<file path="src/rtl/imem_pkg.sv">
// Shared types for the instruction-memory controller: sequencer states,
// grant owners and word geometry.
package imem_pkg;

  localparam int unsigned BYTES_PER_WORD = 4;

  typedef enum logic {
    IDLE,
    WRITE
  } state_t;

  // The value doubles as the request/grant bit index used by the arbiter
  typedef enum logic {
    GNT_FETCH = 1'b0,
    GNT_LD    = 1'b1
  } gnt_owner_t;

endpackage

</file>
<file path="src/rtl/imem_if.sv">
// Fetch, loader and byte-memory signal bundle for imem_ctrl.
// The controller connects through the slave modport.
interface imem_if #(
  parameter int unsigned ADDR_W = 32
);

  logic              fetch_req;
  logic [ADDR_W-1:0] fetch_addr;
  logic              fetch_ready;
  logic              fetch_valid;
  logic [31:0]       fetch_inst;
  logic              fetch_err;

  logic              ld_valid;
  logic [ADDR_W-1:0] ld_addr;
  logic [31:0]       ld_data;
  logic              ld_ready;
  logic              ld_done;

  logic [ADDR_W-1:0] mem_addr;
  logic              mem_we;
  logic [7:0]        mem_wdata;
  logic [31:0]       mem_rdata;

  modport slave (
    input  fetch_req, fetch_addr, ld_valid, ld_addr, ld_data, mem_rdata,
    output fetch_ready, fetch_valid, fetch_inst, fetch_err,
           ld_ready, ld_done, mem_addr, mem_we, mem_wdata
  );

  modport master (
    output fetch_req, fetch_addr, ld_valid, ld_addr, ld_data, mem_rdata,
    input  fetch_ready, fetch_valid, fetch_inst, fetch_err,
           ld_ready, ld_done, mem_addr, mem_we, mem_wdata
  );

endinterface

</file>
<file path="src/rtl/imem_rr_arb.sv">
// Two-requester round-robin arbiter. The last-granted pointer resets to the
// loader, so the fetch port wins the first contested cycle.
module imem_rr_arb
  import imem_pkg::*;
(
  input  logic       clk,
  input  logic       rst_n,
  input  logic [1:0] req,
  input  logic       en,
  output logic [1:0] gnt
);

  gnt_owner_t last;

  always_comb begin
    gnt = '0;
    unique case (req)
      2'b01:   gnt = 2'b01;
      2'b10:   gnt = 2'b10;
      2'b11:   gnt = (last == GNT_LD) ? 2'b01 : 2'b10;
      default: gnt = '0;
    endcase
  end

  always_ff @(posedge clk or negedge rst_n) begin
    if (!rst_n) begin
      last <= GNT_LD;
    end else if (en && (gnt != 2'b00)) begin
      last <= gnt[GNT_LD] ? GNT_LD : GNT_FETCH;
    end
  end

endmodule

</file>
<file path="src/rtl/imem_ctrl.sv">
// Arbitrates the byte-wide instruction memory between word fetches and
// loader word writes (split MSB-first into four byte writes).
// Optional IMEM_HALT_ON_ZERO_EN: a fetched zero word sets a sticky halt.
module imem_ctrl
  import imem_pkg::*;
#(
  parameter int unsigned DEPTH  = 1024,
  parameter int unsigned ADDR_W = 32
) (
  input  logic   clk,
  input  logic   rst_n,
  imem_if.slave  bus,
  output logic   halt
);

  localparam logic [ADDR_W-1:0] LAST_WORD = ADDR_W'(DEPTH - BYTES_PER_WORD);

  state_t            state;
  logic [1:0]        bcnt;
  logic [ADDR_W-1:0] addr_q;
  logic [31:0]       data_q;
  logic              ld_ok_q;
  logic              halt_q;
  logic              idle;
  logic [1:0]        req;
  logic [1:0]        gnt;
  logic              fetch_ok;

  function automatic logic addr_ok(input logic [ADDR_W-1:0] a);
    return (a[1:0] == 2'b00) && (a <= LAST_WORD);
  endfunction

  // Gating with rst_n keeps both ready outputs low while reset is held
  assign idle     = (state == IDLE) && rst_n;
  assign req      = {bus.ld_valid & idle, bus.fetch_req & idle & ~halt_q};
  assign fetch_ok = addr_ok(bus.fetch_addr);

  imem_rr_arb u_arb (
    .clk   (clk),
    .rst_n (rst_n),
    .req   (req),
    .en    (idle),
    .gnt   (gnt)
  );

  assign bus.fetch_ready = gnt[GNT_FETCH];
  assign bus.ld_ready    = gnt[GNT_LD];

  always_comb begin
    bus.mem_addr  = bus.fetch_addr;
    bus.mem_we    = 1'b0;
    bus.mem_wdata = '0;
    if (state == WRITE) begin
      bus.mem_addr = addr_q + ADDR_W'(bcnt);
      bus.mem_we   = ld_ok_q;
      unique case (bcnt)
        2'd0:    bus.mem_wdata = data_q[31:24];
        2'd1:    bus.mem_wdata = data_q[23:16];
        2'd2:    bus.mem_wdata = data_q[15:8];
        default: bus.mem_wdata = data_q[7:0];
      endcase
    end
  end

  always_ff @(posedge clk or negedge rst_n) begin
    if (!rst_n) begin
      state           <= IDLE;
      bcnt            <= '0;
      addr_q          <= '0;
      data_q          <= '0;
      ld_ok_q         <= 1'b0;
      bus.fetch_valid <= 1'b0;
      bus.fetch_inst  <= '0;
      bus.fetch_err   <= 1'b0;
      bus.ld_done     <= 1'b0;
    end else begin
      bus.fetch_valid <= 1'b0;
      bus.ld_done     <= 1'b0;
      unique case (state)
        IDLE: begin
          if (gnt[GNT_FETCH]) begin
            bus.fetch_valid <= 1'b1;
            bus.fetch_inst  <= fetch_ok ? bus.mem_rdata : '0;
            bus.fetch_err   <= ~fetch_ok;
          end else if (gnt[GNT_LD]) begin
            addr_q  <= bus.ld_addr;
            data_q  <= bus.ld_data;
            ld_ok_q <= addr_ok(bus.ld_addr);
            bcnt    <= '0;
            state   <= WRITE;
          end
        end
        WRITE: begin
          bcnt <= bcnt + 2'd1;
          // Registered one cycle early so ld_done coincides with the last byte
          if (bcnt == 2'd2) bus.ld_done <= 1'b1;
          if (bcnt == 2'd3) state <= IDLE;
        end
        default: state <= IDLE;
      endcase
    end
  end

`ifdef IMEM_HALT_ON_ZERO_EN
  always_ff @(posedge clk or negedge rst_n) begin
    if (!rst_n) begin
      halt_q <= 1'b0;
    end else if (gnt[GNT_FETCH] && fetch_ok && (bus.mem_rdata == 32'h0000_0000)) begin
      halt_q <= 1'b1;
    end
  end
`else
  assign halt_q = 1'b0;
`endif

  assign halt = halt_q;

endmodule
</file>
<file path="src/flat_wrapper.sv">
// flat-port wrapper written by rule: the top's interface ports become plain ports
module imem_ctrl_flat import imem_pkg::*;
#(
  parameter int unsigned DEPTH  = 1024,
  parameter int unsigned ADDR_W = 32
)
  (clk, rst_n, halt, bus_fetch_req, bus_fetch_addr, bus_ld_valid, bus_ld_addr, bus_ld_data, bus_mem_rdata, bus_fetch_ready, bus_fetch_valid, bus_fetch_inst, bus_fetch_err, bus_ld_ready, bus_ld_done, bus_mem_addr, bus_mem_we, bus_mem_wdata);
  imem_if #(.ADDR_W(ADDR_W)) bus_i ();
  input  logic clk;
  input  logic rst_n;
  output logic halt;
  input wire logic [$bits(bus_i.fetch_req)-1:0] bus_fetch_req;
  input wire logic [$bits(bus_i.fetch_addr)-1:0] bus_fetch_addr;
  input wire logic [$bits(bus_i.ld_valid)-1:0] bus_ld_valid;
  input wire logic [$bits(bus_i.ld_addr)-1:0] bus_ld_addr;
  input wire logic [$bits(bus_i.ld_data)-1:0] bus_ld_data;
  input wire logic [$bits(bus_i.mem_rdata)-1:0] bus_mem_rdata;
  output wire logic [$bits(bus_i.fetch_ready)-1:0] bus_fetch_ready;
  output wire logic [$bits(bus_i.fetch_valid)-1:0] bus_fetch_valid;
  output wire logic [$bits(bus_i.fetch_inst)-1:0] bus_fetch_inst;
  output wire logic [$bits(bus_i.fetch_err)-1:0] bus_fetch_err;
  output wire logic [$bits(bus_i.ld_ready)-1:0] bus_ld_ready;
  output wire logic [$bits(bus_i.ld_done)-1:0] bus_ld_done;
  output wire logic [$bits(bus_i.mem_addr)-1:0] bus_mem_addr;
  output wire logic [$bits(bus_i.mem_we)-1:0] bus_mem_we;
  output wire logic [$bits(bus_i.mem_wdata)-1:0] bus_mem_wdata;
  assign bus_i.fetch_req = bus_fetch_req;
  assign bus_i.fetch_addr = bus_fetch_addr;
  assign bus_i.ld_valid = bus_ld_valid;
  assign bus_i.ld_addr = bus_ld_addr;
  assign bus_i.ld_data = bus_ld_data;
  assign bus_i.mem_rdata = bus_mem_rdata;
  assign bus_fetch_ready = bus_i.fetch_ready;
  assign bus_fetch_valid = bus_i.fetch_valid;
  assign bus_fetch_inst = bus_i.fetch_inst;
  assign bus_fetch_err = bus_i.fetch_err;
  assign bus_ld_ready = bus_i.ld_ready;
  assign bus_ld_done = bus_i.ld_done;
  assign bus_mem_addr = bus_i.mem_addr;
  assign bus_mem_we = bus_i.mem_we;
  assign bus_mem_wdata = bus_i.mem_wdata;
  imem_ctrl #(.DEPTH(DEPTH), .ADDR_W(ADDR_W)) u_core (.clk(clk), .rst_n(rst_n), .bus(bus_i), .halt(halt));
endmodule
</file>
<file path="config.mk">
export PLATFORM = ihp-sg13g2
export DESIGN_NAME = imem_ctrl_flat
export DESIGN_NICKNAME = d
export VERILOG_FILES = /design/src/rtl/imem_pkg.sv /design/src/rtl/imem_if.sv /design/src/rtl/imem_rr_arb.sv /design/src/rtl/imem_ctrl.sv /design/src/flat_wrapper.sv
export SDC_FILE = /design/constraint.sdc
export NUM_CORES = 1
export LEC_CHECK = 0
export ABC_CLOCK_PERIOD_IN_PS = 1350
export BUFFER_PORTS_ARGS = -buffer_cell sg13g2_buf_2
export CAP_MARGIN = 20
export CORE_MARGIN = 20
export CORE_UTILIZATION = 51
export DETAILED_ROUTE_END_ITERATION = 10
export PLACE_DENSITY = 0.82
export SETUP_SLACK_MARGIN = 0.1
export SYNTH_ARGS = -nofsm -noshare
export SYNTH_HDL_FRONTEND = slang
export SYNTH_SLANG_ARGS = --single-unit
</file>
<file path="constraint.sdc">
create_clock -name clk -period 1.35 [get_ports clk]
set_input_delay 0.135 -clock clk [delete_from_list [all_inputs] [get_ports clk]]
set_output_delay 0.135 -clock clk [all_outputs]
set_load 0.1 [all_outputs]
</file>
==> results.md, run 1 <==
- Outcome: finished with violations
- Failing checks: fanout limit, setup timing
- CTS H-tree depth: 4
- Final weighted congestion of routability-driven global placement: 0.548
- Top cell family by delay on the critical path: simple AND/OR/NAND/NOR gates
- Areal power density over the cells: 1080 nW/um2
- TritonCTS clock tree: done
- Wire length reported by the detailed router: 37,300 um
- Number of nets in the synthesized netlist: 636
- Max Clock Skew: 4.39 ps
- Headroom to the max-slew limit: 88.2%
- Maximum fanout along the worst path: 6
- Number of nets at the end of the flow: 1,071
- Relative contribution of combinational cells to total power: 57.1%
- Average cell area after synthesis: 19.3 um2
- Global-route Metal2 utilization: 38.1%
- Clock network fraction of design power: 9.5%
- Global-route wire length before repair: 46,600 um
- Share of the clock period used by the worst path: 143%
- All-Layer GR Usage: 13.3%
- Vias per inst: 6.79
- Type of destination of the critical path: primary output
- Pins over their fanout limit: 1
- Drt drc: 0
- Antenna violations before repair: 0
- Final max-slew violation count: 0
- Post-synthesis cell count: 504
- Worst path max stage delay: 290 ps
- First-pass iteration count of the detailed router: 4
- Vertical die dimension: 178 um
- Switching Share: 37.2%
- FF-to-FF setup slack: -190 ps
- Initial DRC count: 601
- Antenna Cells: 0
- Number of buffers and inverters on the critical path: 1
- Worst setup path class: flop to primary output
- Clk pin slew, worst setup/hold paths: 40 ps
- Worst-path cell with the longest stage delay: nor4_1
- Total number of tap cells: 0
- Cell count of the worst reg-to-reg path: 15
- Via count of the routed design: 6,418
- Worst-case setup slack after placement: -114 ps
- Worst hold stages: 2
- Accumulated negative setup slack: -13,820 ps
- CP cell instances: and4_2 -> nand2_1 -> nor4_1 -> xnor2_1 -> a21oi_2 -> buf_16
- Max VDD drop: 13.4 mV
- Flop pwr share: 33.4%
- Data arrival time of the critical path: 1800 ps
- Post-Layout Inst Area: 16,800 um2
- CP Depth: 6
- Clock root buffer: buf_4
- Yosys synthesis warning count: 1
- Sw power: 6740 uW
- Number of global-route vias before repair: 5,797
- Unique cell type count in the Yosys netlist: 28
- RSZ-0062 raised after global routing: yes
- Minimum clock period: 1930 ps
- Clock latency on the worst-skew pair: 340 ps
- Fraction of the yosys area taken by sequential cells: 52.2%
- Mean routed wirelength per cell: 39.4 um
- Largest net degree at the start of global routing: 17
- Most used routing layer: Metal2
- Standard-cell rows: 35
- Sum of overflow across all layers after global routing: 0
- Die width: 178 um
- Number of clock buffers inserted by TritonCTS: 17
- Max-cap violation count: 0
- Number of primary I/O pins: 211
- Post-place instance area: 13,700 um2
- Startpoint kind of the worst setup timing path: flop
- Share of post-route cells with drive strength above 1: 38.2%
- Class of the tightest hold or removal check: input port to flop
- Number of buffers added on ports: 209
- Half-perimeter wire length after placement: 21,600 um
- GR Metal4 Demand/Resource: 0.976%
- Min setup slack post-route: -583 ps
- Setup violators final: 38
- Die Outline Area: 31,800 um2
- P_int: 11,400 uW
- Worst endpoint required time: 1220 ps
- Number of hold-slack violations in the final timing report: 0
- P_leak: 0.322 uW
- Total clock sinks: 104
- Maximum number of buffers from clock root to sink: 2
- Core Box Area: 18,200 um2
- Number of storage elements in the synthesis netlist: 104
- Count of nets left with antenna violations after detail routing: 0
- Maximum clock frequency: 0.517 GHz
- Grt Metal3 use: 17.0%
- Syn Std Cell Area: 9750 um2
- Area growth from synthesis to layout: 72.4%
- Actual slew at the worst max-slew pin: 296 ps
- Initial Util: 53.5%
==> routing by layer <==
metal	part of all wire (%)	vias up	wire, um
Metal5	0.12	-	45
Metal3	35	467	13100
Metal2	55	3211	20400
Metal1	-	2730	-
Metal4	9.9	10	3710
==> worst paths after layout <==
kind	endpoint	start
setup / recovery	bus_mem_addr[23]	u_core.addr_q[15]
hold / removal	u_core.addr_q[1]	bus_ld_addr[1]
setup reg to reg	u_core.u_arb.last	u_core.state
hold reg to reg	u_core.bus.fetch_err	u_core.bus.fetch_err
max in group asynchronous	u_core.addr_q[27]	rst_n
min in group asynchronous	u_core.addr_q[12]	rst_n
==> placed cells by master, fill, tap and decap left out, drive strengths merged <==
| cell type | Yosys | final |
|---|---|---|
| a21o | 37 | 37 |
| nor4 | 26 | 26 |
| a22oi | 1 | 1 |
| mux2 | 55 | 55 |
| nand2 | 25 | 25 |
| xor2 | 2 | 2 |
| nor2 | 34 | 34 |
| and3 | 5 | 5 |
| a21oi | 32 | 32 |
| dlygate4sd3 | 0 | 89 |
| o21ai | 15 | 15 |
| inv | 15 | 23 |
| and4 | 4 | 4 |
| nand4 | 6 | 6 |
| xnor2 | 30 | 30 |
| buf | 37 | 381 |
| tielo | 1 | 1 |
| nand2b | 1 | 1 |
| and2 | 45 | 45 |
| nand3 | 6 | 6 |
| mux4 | 8 | 8 |
| nand3b | 2 | 2 |
| dfrbpq | 104 | 104 |
| nor2b | 2 | 2 |
| nor3 | 11 | 11 |
==> power groups by stage <==
stage          combinational [uW]  sequential, uW  clock (uW)
2_1_floorplan                4830            5980           0
3_3_place_gp                 8660            5930           0
3_5_place_dp                 8810            5970           0
4_1_cts                      9700            5950        1680
5_1_grt                     10600            6100        1810
6_report                    10400            6050        1720
==> sequential cells by signal, summed over array words and instances (netlist names) <==
name                    cells
u_core.addr_q              32
u_core.bus.fetch_inst      32
u_core.data_q              32
u_core.bcnt                 2
u_core.bus.fetch_err        1
u_core.bus.fetch_valid      1
u_core.bus.ld_done          1
u_core.ld_ok_q              1
u_core.state                1
u_core.u_arb.last           1
==> cell type report <==
class	count	area (um2)
timing repair buffer	453	6590
sequential	104	5120
multi-input combinational	347	4580
fill	362	1410
clock buffer	17	392
inverter	15	94.3
clock inverter	8	43.5
tie	1	7.26
==> cell families after synthesis <==
kind of cell,after synthesis,share of synthesized area (%)
and+or+nand+nor,167,15.6
DFF,104,52.2
AOI/OAI and AO/OA,85,9.30
muxes,63,13.4
buffers and inverters,52,4.67
xor gates and xnor gates,32,4.76
other,1,0.0744
==> synthesized netlist by cell type (all sizes together) <==
cell type    n  area (um2)
dfrbpq     104        5090
mux2        55         998
and2        45         408
a21o        37         470
buf         37         374
nor2        34         247
a21oi       32         290
xnor2       30         435
nor4        26         283
nand2       25         181
inv         15        81.6
o21ai       15         136
nor3        11         107
mux4         8         305
nand3        6        54.4
nand4        6        65.3
and3         5        63.5
and4         4        58.1
nand3b       2        25.4
nor2b        2        18.1
xor2         2        29.0
a22oi        1        10.8
nand2b       1        9.07
tielo        1        7.26
==> through the flow <==
step / total power, uW / hold WS [ps] / util, % / instances
3_3_place_gp: 14600 / 284 / 75.4 / 783
2_1_floorplan: 10800 / 231 / - / 504
5_1_grt: 18500 / 0.545 / 92.3 / 945
4_1_cts: 17300 / 0.993 / 89.9 / 923
3_5_place_dp: 14800 / 282 / 75.4 / 783
6_report: 18100 / 22.4 / 92.3 / 945
==> timing repair <==
action / CTS / global route
pin swaps: 41 / 38
setup endpoints to repair: 43 / 112
setup buffers: 31 / 17
hold buffers: 84 / 5
resized for setup: 92 / 37
endpoints found under the hold margin: 84 / 5
Note: power is estimated with default switching activity, not from simulation.
==> inputs of run 2 (changes only) <==
--- a/config.mk
+++ b/config.mk
@@ -8,10 +8,11 @@
 export ABC_CLOCK_PERIOD_IN_PS = 1350
 export BUFFER_PORTS_ARGS = -buffer_cell sg13g2_buf_2
 export CAP_MARGIN = 20
+export CORE_ASPECT_RATIO = 0.9
 export CORE_MARGIN = 20
-export CORE_UTILIZATION = 51
+export CORE_UTILIZATION = 30
 export DETAILED_ROUTE_END_ITERATION = 10
-export PLACE_DENSITY = 0.82
+export REMOVE_ABC_BUFFERS = 1
 export SETUP_SLACK_MARGIN = 0.1
 export SYNTH_ARGS = -nofsm -noshare
 export SYNTH_HDL_FRONTEND = slang
==> run 2 against run 1 <==
Effect of this change: the run still ends with fanout limit, setup timing unresolved; flip-flop and latch count did not move; register-to-register slack improved by 70 ps; power rose by 2.5%; routed wire length fell by 24%; via count fell by 21%; worst hold slack improved by 2.2 ps; critical path type unchanged; critical endpoint is now bus_mem_addr[31]; highest routed layer is now Metal4.
==> results.md, run 2 (synthesis gave the netlist of run 1 again) <==
- Outcome: finished with violations
- Failing checks: fanout limit, setup timing
- Crit-path most repeated cell: nand4_1
- Number of nets at the end of the flow: 1,036 (-3.3%)
- Number of global-route vias before repair: 5,397 (-6.9%)
- Post-place instance area: 13,500 um2 (-1.7%)
- Count of nets left with antenna violations after detail routing: 0 (unchanged)
- Worst-path cell with the longest stage delay: and4_2
- Post-Layout Inst Area: 17,000 um2 (+1.1%)
- Top cell family by delay on the critical path: simple AND/OR/NAND/NOR gates
- Maximum number of buffers from clock root to sink: 2 (unchanged)
- Maximum clock frequency: 0.601 GHz (+16%)
- Actual slew at the worst max-slew pin: 279 ps (-16.3 ps)
- Die width: 230 um (+29%)
- Type of destination of the critical path: primary output
- Antenna violations before repair: 0 (unchanged)
- Antenna Cells: 0 (unchanged)
- Max-cap violation count: 0 (unchanged)
- Core Box Area: 31,500 um2 (+73%)
- Registers with the highest flip-flop counts: u_core.addr_q (32), u_core.bus.fetch_inst (32), u_core.data_q (32)
- Setup violators final: 67 (+76%)
- Class of the tightest hold or removal check: input port to flop
- Max Clock Skew: 5.25 ps (+0.853 ps)
- Tightest hold margin: 24.6 ps (+2.19 ps)
- Total number of tap cells: 0 (unchanged)
- Number of hold-slack violations in the final timing report: 0 (unchanged)
- Share of post-route cells with drive strength above 1: 42.3% (+4.1 points)
- Data arrival time of the critical path: 1530 ps (-270 ps)
- Clk pin slew, worst setup/hold paths: 30 ps (about the same)
- Final weighted congestion of routability-driven global placement: 0.549 (+0.26%)
- Initial DRC count: 181 (-70%)
- Worst endpoint required time: 1220 ps (about the same)
- Global-route wire length before repair: 40,500 um (-13%)
- Final max-slew violation count: 0 (unchanged)
- Worst-case setup slack after placement: -112 ps (+1.22 ps)
- Drt drc: 0 (unchanged)
- Max VDD drop: 19.7 mV (+47%)
- Maximum fanout along the worst path: 3 (-3)
- Min setup slack post-route: -314 ps (+269 ps)
- Number of primary I/O pins: 211 (unchanged)
- Initial Util: 30.9% (-23 points)
- Wire length reported by the detailed router: 28,500 um (-24%)
- Final total power: 18,600 uW (+2.5%)
- Number of buffers added on ports: 209 (unchanged)
- Pins over their fanout limit: 1 (unchanged)
- Most frequent standard cell in the layout excluding fill and tap cells: buf_2
- Areal power density over the cells: 1090 nW/um2 (+1.4%)
- Launch point of the worst path: u_core.addr_q[15]
- Startpoint kind of the worst setup timing path: flop
- Area growth from synthesis to layout: 74.4%
- Number of clock buffers inserted by TritonCTS: 17 (unchanged)
- Worst path max stage delay: 220 ps (-70 ps)
- Vertical die dimension: 211 um (+18%)
- Minimum clock period: 1660 ps (-269 ps)
- Worst setup path class: flop to primary output
- CTS H-tree depth: 4 (unchanged)
- Clock root buffer: buf_8
- Half-perimeter wire length after placement: 22,000 um (+1.9%)
- RSZ-0062 raised after global routing: yes
- Commonest non-fill, non-tap cells in the layout: buf_2 (188), buf_1 (102), dfrbpq_1 (99)
- P_leak: 1.10 uW (+240%)
- Post-route core utilization: 53.9% (-38 points)
- All-Layer GR Usage: 7.51% (-5.8 points)
- Headroom to the max-slew limit: 88.9% (+0.65 points)
- Die Outline Area: 48,600 um2 (+53%)
- Via count of the routed design: 5,051 (-21%)
- Number of buffers and inverters on the critical path: 3 (+2)
- Mean routed wirelength per cell: 31.3 um (-21%)
- Worst hold start: bus_ld_data[29]
- Standard-cell rows: 44 (+26%)
- Sum of overflow across all layers after global routing: 0 (unchanged)
- TritonCTS clock tree: done
- Total clock sinks: 104 (unchanged)
- Number of fill cells in the layout: 1,645 (+350%)
- CP cell instances: and4_2 -> nand4_1 -> nor3_1 -> buf_2 -> nand4_1 -> nand3_1 -> buf_4 -> buf_16
- Share of the clock period used by the worst path: 123% (-20 points)
- Clock latency on the worst-skew pair: 300 ps (-40 ps)
- First-pass iteration count of the detailed router: 4 (unchanged)
- Vias per inst: 5.55 (-18%)
- Start of the worst register-to-register path: u_core.state
- Largest net degree at the start of global routing: 17 (unchanged)
[run 2: final cells by class]
cell class / count / area (um2) / area share [%]
clock inverters: 8 / 43.5 / 0.256
multi-input cells: 347 / 4660 / 27.4
flip-flops and latches: 104 / 5100 / 30.0
repair buffers: 418 / 6350 / 37.3
tie cells: 1 / 7.26 / 0.0427
clock buffers: 17 / 749 / 4.41
inverters: 15 / 94.3 / 0.555
[run 2: per-stage QoR]
step                std cells  setup TNS (ps)
CTS                       882           -6950
finish                    910          -10410
global placement          793           -1030
global route              910          -19140
detailed placement        794           -1970
floorplan                 467         -243770
[run 2: path summary, 6_finish.rpt]
path | slack [ps] | depth (start not counted) | to
worst max-delay path | -310 | 8 | bus_mem_addr[31]
worst max register to register | -120 | 16 | u_core.u_arb.last
min in group asynchronous | 70 | 1 | u_core.bus.fetch_inst[23]
worst min-delay path | 20 | 2 | u_core.data_q[29]
max in group asynchronous | 470 | 4 | u_core.addr_q[28]
worst min register to register | 300 | 2 | u_core.bus.fetch_err
[run 2: report_power, final]
group / internal [uW] / switching [uW]
logic: 4880 / 5050
registers: 5560 / 367
clock network: 1790 / 925
[run 2: metal layers]
| metal | vias to the layer above | wire length [um] | global-route usage (%) |
|---|---|---|---|
| Metal5 | - | 0 | 0 |
| Metal4 | 0 | 509 | 0.169 |
| Metal3 | 71 | 12100 | 11.9 |
| Metal2 | 2312 | 15900 | 18.6 |
| Metal1 | 2668 | - | - |
[run 2: timing repair]
item / in CTS / in global routing
hold buffers: 20 / 13
pin swaps: 63 / 74
setup endpoints to repair: 88 / 140
setup buffers: 43 / 15
resized for setup: 137 / 94
hold endpoints to repair: 20 / 13
==> inputs of run 3 (changes only) <==
--- a/config.mk
+++ b/config.mk
@@ -10,10 +10,12 @@
 export CAP_MARGIN = 20
 export CORE_ASPECT_RATIO = 0.9
 export CORE_MARGIN = 20
-export CORE_UTILIZATION = 30
+export CORE_UTILIZATION = 40
 export DETAILED_ROUTE_END_ITERATION = 10
+export PLACE_DENSITY = 0.73
 export REMOVE_ABC_BUFFERS = 1
 export SETUP_SLACK_MARGIN = 0.1
+export SLEW_MARGIN = 20
 export SYNTH_ARGS = -nofsm -noshare
 export SYNTH_HDL_FRONTEND = slang
 export SYNTH_SLANG_ARGS = --single-unit
==> run 3 against run 2 <==
Effect of this change: the run still ends with fanout limit, setup timing unresolved; clock skew is 1.6 ps lower; cell count is 4.8% lower; die area is 21% lower; critical path type unchanged.
==> results.md, run 3 (synthesis gave the netlist of run 1 again) <==
- Cell count of the worst reg-to-reg path: 15 (-1)
- Registers with the highest flip-flop counts: u_core.addr_q (32), u_core.bus.fetch_inst (32), u_core.data_q (32)
- Total number of tap cells: 0 (unchanged)
- Worst-case setup slack after placement: -128 ps (-15.2 ps)
- Core Box Area: 23,600 um2 (-25%)
- Clk pin slew, worst setup/hold paths: 30 ps (about the same)
- CP cell instances: and4_2 -> nand4_1 -> buf_1 -> buf_2 -> nor4_2 -> xnor2_1 -> a21oi_2 -> buf_16
- Share of the clock period used by the worst path: 128% (+4.6 points)
- Antenna violations before repair: 0 (unchanged)
- Outcome: finished with violations
- Tightest hold margin: 21.1 ps (-3.47 ps)
- Antenna Cells: 0 (unchanged)
- Largest net degree at the start of global routing: 17 (unchanged)
- Sum of overflow across all layers after global routing: 0 (unchanged)
- Half-perimeter wire length after placement: 21,500 um (-2.1%)
- Share of post-route cells with drive strength above 1: 42.0% (-0.28 points)
- Count of nets left with antenna violations after detail routing: 0 (unchanged)
- Post-place instance area: 13,500 um2 (+0.11%)
- Type of destination of the critical path: primary output
- P_leak: 0.657 uW (-40%)
- All-Layer GR Usage: 9.30% (+1.8 points)
- Commonest non-fill, non-tap cells in the layout: buf_2 (195), dfrbpq_1 (99), buf_1 (95)
- Number of primary I/O pins: 211 (unchanged)
- Initial DRC count: 386 (+110%)
- Final max-slew violation count: 0 (unchanged)
- Clock root buffer: buf_8
- Initial Util: 41.4% (+10 points)
- Pins over their fanout limit: 1 (unchanged)
- Mean routed wirelength per cell: 32.2 um (+2.8%)
- Area growth from synthesis to layout: 62.9%
- Most frequent standard cell in the layout excluding fill and tap cells: buf_2
- Worst path max stage delay: 210 ps (about the same)
- Max-cap violation count: 0 (unchanged)
- Final weighted congestion of routability-driven global placement: 0.582 (+5.9%)
- RSZ-0062 raised after global routing: yes
- Number of buffers added on ports: 209 (unchanged)
- Actual slew at the worst max-slew pin: 292 ps (+12.7 ps)
- Max VDD drop: 18.6 mV (-5.5%)
- Top cell family by delay on the critical path: simple AND/OR/NAND/NOR gates
- Number of buffers and inverters on the critical path: 3 (unchanged)
- Worst hold stages: 3 (+1)
- Post-Layout Inst Area: 15,900 um2 (-6.6%)
- First-pass iteration count of the detailed router: 5 (+1)
- Maximum clock frequency: 0.579 GHz (-3.6%)
- Clock latency on the worst-skew pair: 290 ps (about the same)
- Wire length reported by the detailed router: 27,800 um (-2.2%)
- Startpoint kind of the worst setup timing path: flop
- Worst-path cell with the longest stage delay: and4_2
- Die Outline Area: 38,500 um2 (-21%)
- Standard-cell rows: 38 (-14%)
- CP Depth: 8 (unchanged)
- Global-route wire length before repair: 40,600 um (+0.32%)
- Via count of the routed design: 5,136 (+1.7%)
- Headroom to the max-slew limit: 88.4% (-0.51 points)
- CTS H-tree depth: 4 (unchanged)
- Vertical die dimension: 188 um (-11%)
- Vias per inst: 5.93 (+6.8%)
- Post-route core utilization: 67.4% (+13 points)
- Maximum fanout along the worst path: 3 (unchanged)
- Worst setup path class: flop to primary output
- Number of clock buffers inserted by TritonCTS: 17 (unchanged)
- Minimum clock period: 1730 ps (+62.2 ps)
- Total clock sinks: 104 (unchanged)
- TritonCTS clock tree: done
- Data arrival time of the critical path: 1590 ps (+60 ps)
- Number of hold-slack violations in the final timing report: 0 (unchanged)
- Number of global-route vias before repair: 5,317 (-1.5%)
- Max Clock Skew: 3.66 ps (-1.59 ps)
- Drt drc: 0 (unchanged)
- Class of the tightest hold or removal check: input port to flop
- Failing checks: fanout limit, setup timing
- Final total power: 18,200 uW (-2.0%)
- Min setup slack post-route: -376 ps (-62.2 ps)
- Maximum number of buffers from clock root to sink: 2 (unchanged)
- Areal power density over the cells: 1150 nW/um2 (+4.8%)
- Number of nets at the end of the flow: 992 (-4.2%)
- Setup violators final: 30 (-55%)
- Die width: 205 um (-11%)
- Worst endpoint required time: 1220 ps (about the same)
-- run 3: cell type report --
cell class | instances | area, um2
fillers | 1051 | 7690
repair buffers | 374 | 5270
flip-flops and latches | 104 | 5100
multi-input cells | 347 | 4620
clock buffers | 17 | 749
inverters | 15 | 94.3
clock inverters | 8 | 43.5
tie cells | 1 | 7.26
-- run 3: routing by layer --
metal / wire length, um / vias to the layer above / global-route usage (%)
Metal3: 10800 / 154 / 13.3
Metal1: - / 2573 / -
Metal4: 1100 / 2 / 0.374
Metal5: 24 / - / 0
Metal2: 15900 / 2407 / 24.9
-- run 3: worst paths after layout --
path | startpoint | end | slack (ps)
min in group asynchronous | rst_n | u_core.ld_ok_q | 90
max | u_core.addr_q[16] | bus_mem_addr[29] | -380
min | bus_ld_addr[5] | u_core.addr_q[5] | 20
min reg2reg | u_core.data_q[10] | u_core.data_q[10] | 320
max reg2reg | u_core.state | u_core.u_arb.last | -40
max in group asynchronous | rst_n | u_core.data_q[14] | 500
-- run 3: where the power goes --
part / switching (uW) / internal (uW)
Sequential: 385 / 5560
Combinational: 4990 / 4580
Clock: 891 / 1790
-- run 3: repair_timing --
| item | in CTS | in global routing |
|---|---|---|
| pin swaps | 52 | 31 |
| setup endpoints to repair | 49 | 75 |
| setup buffers | 35 | 14 |
| endpoints found under the hold margin | 5 | 0 |
| gates resized for setup | 108 | 63 |
| hold buffers | 5 | 0 |
| gates cloned | 0 | 0 |
-- run 3: per-stage QoR --
stage	setup TNS (ps)	cells
floorplan	-243770	467
global placement	-592	787
detailed placement	-1140	787
CTS	-7210	852
global route	-10360	866
finish	-6980	866
-- run 3: worst register-to-register path, delay by kind of cell, from the launching register on --
family | cells | stage delay (ps)
simple gates | 2 | 160
buf+inv | 12 | 850
flops | 1 | 210
compound gates | 1 | 40
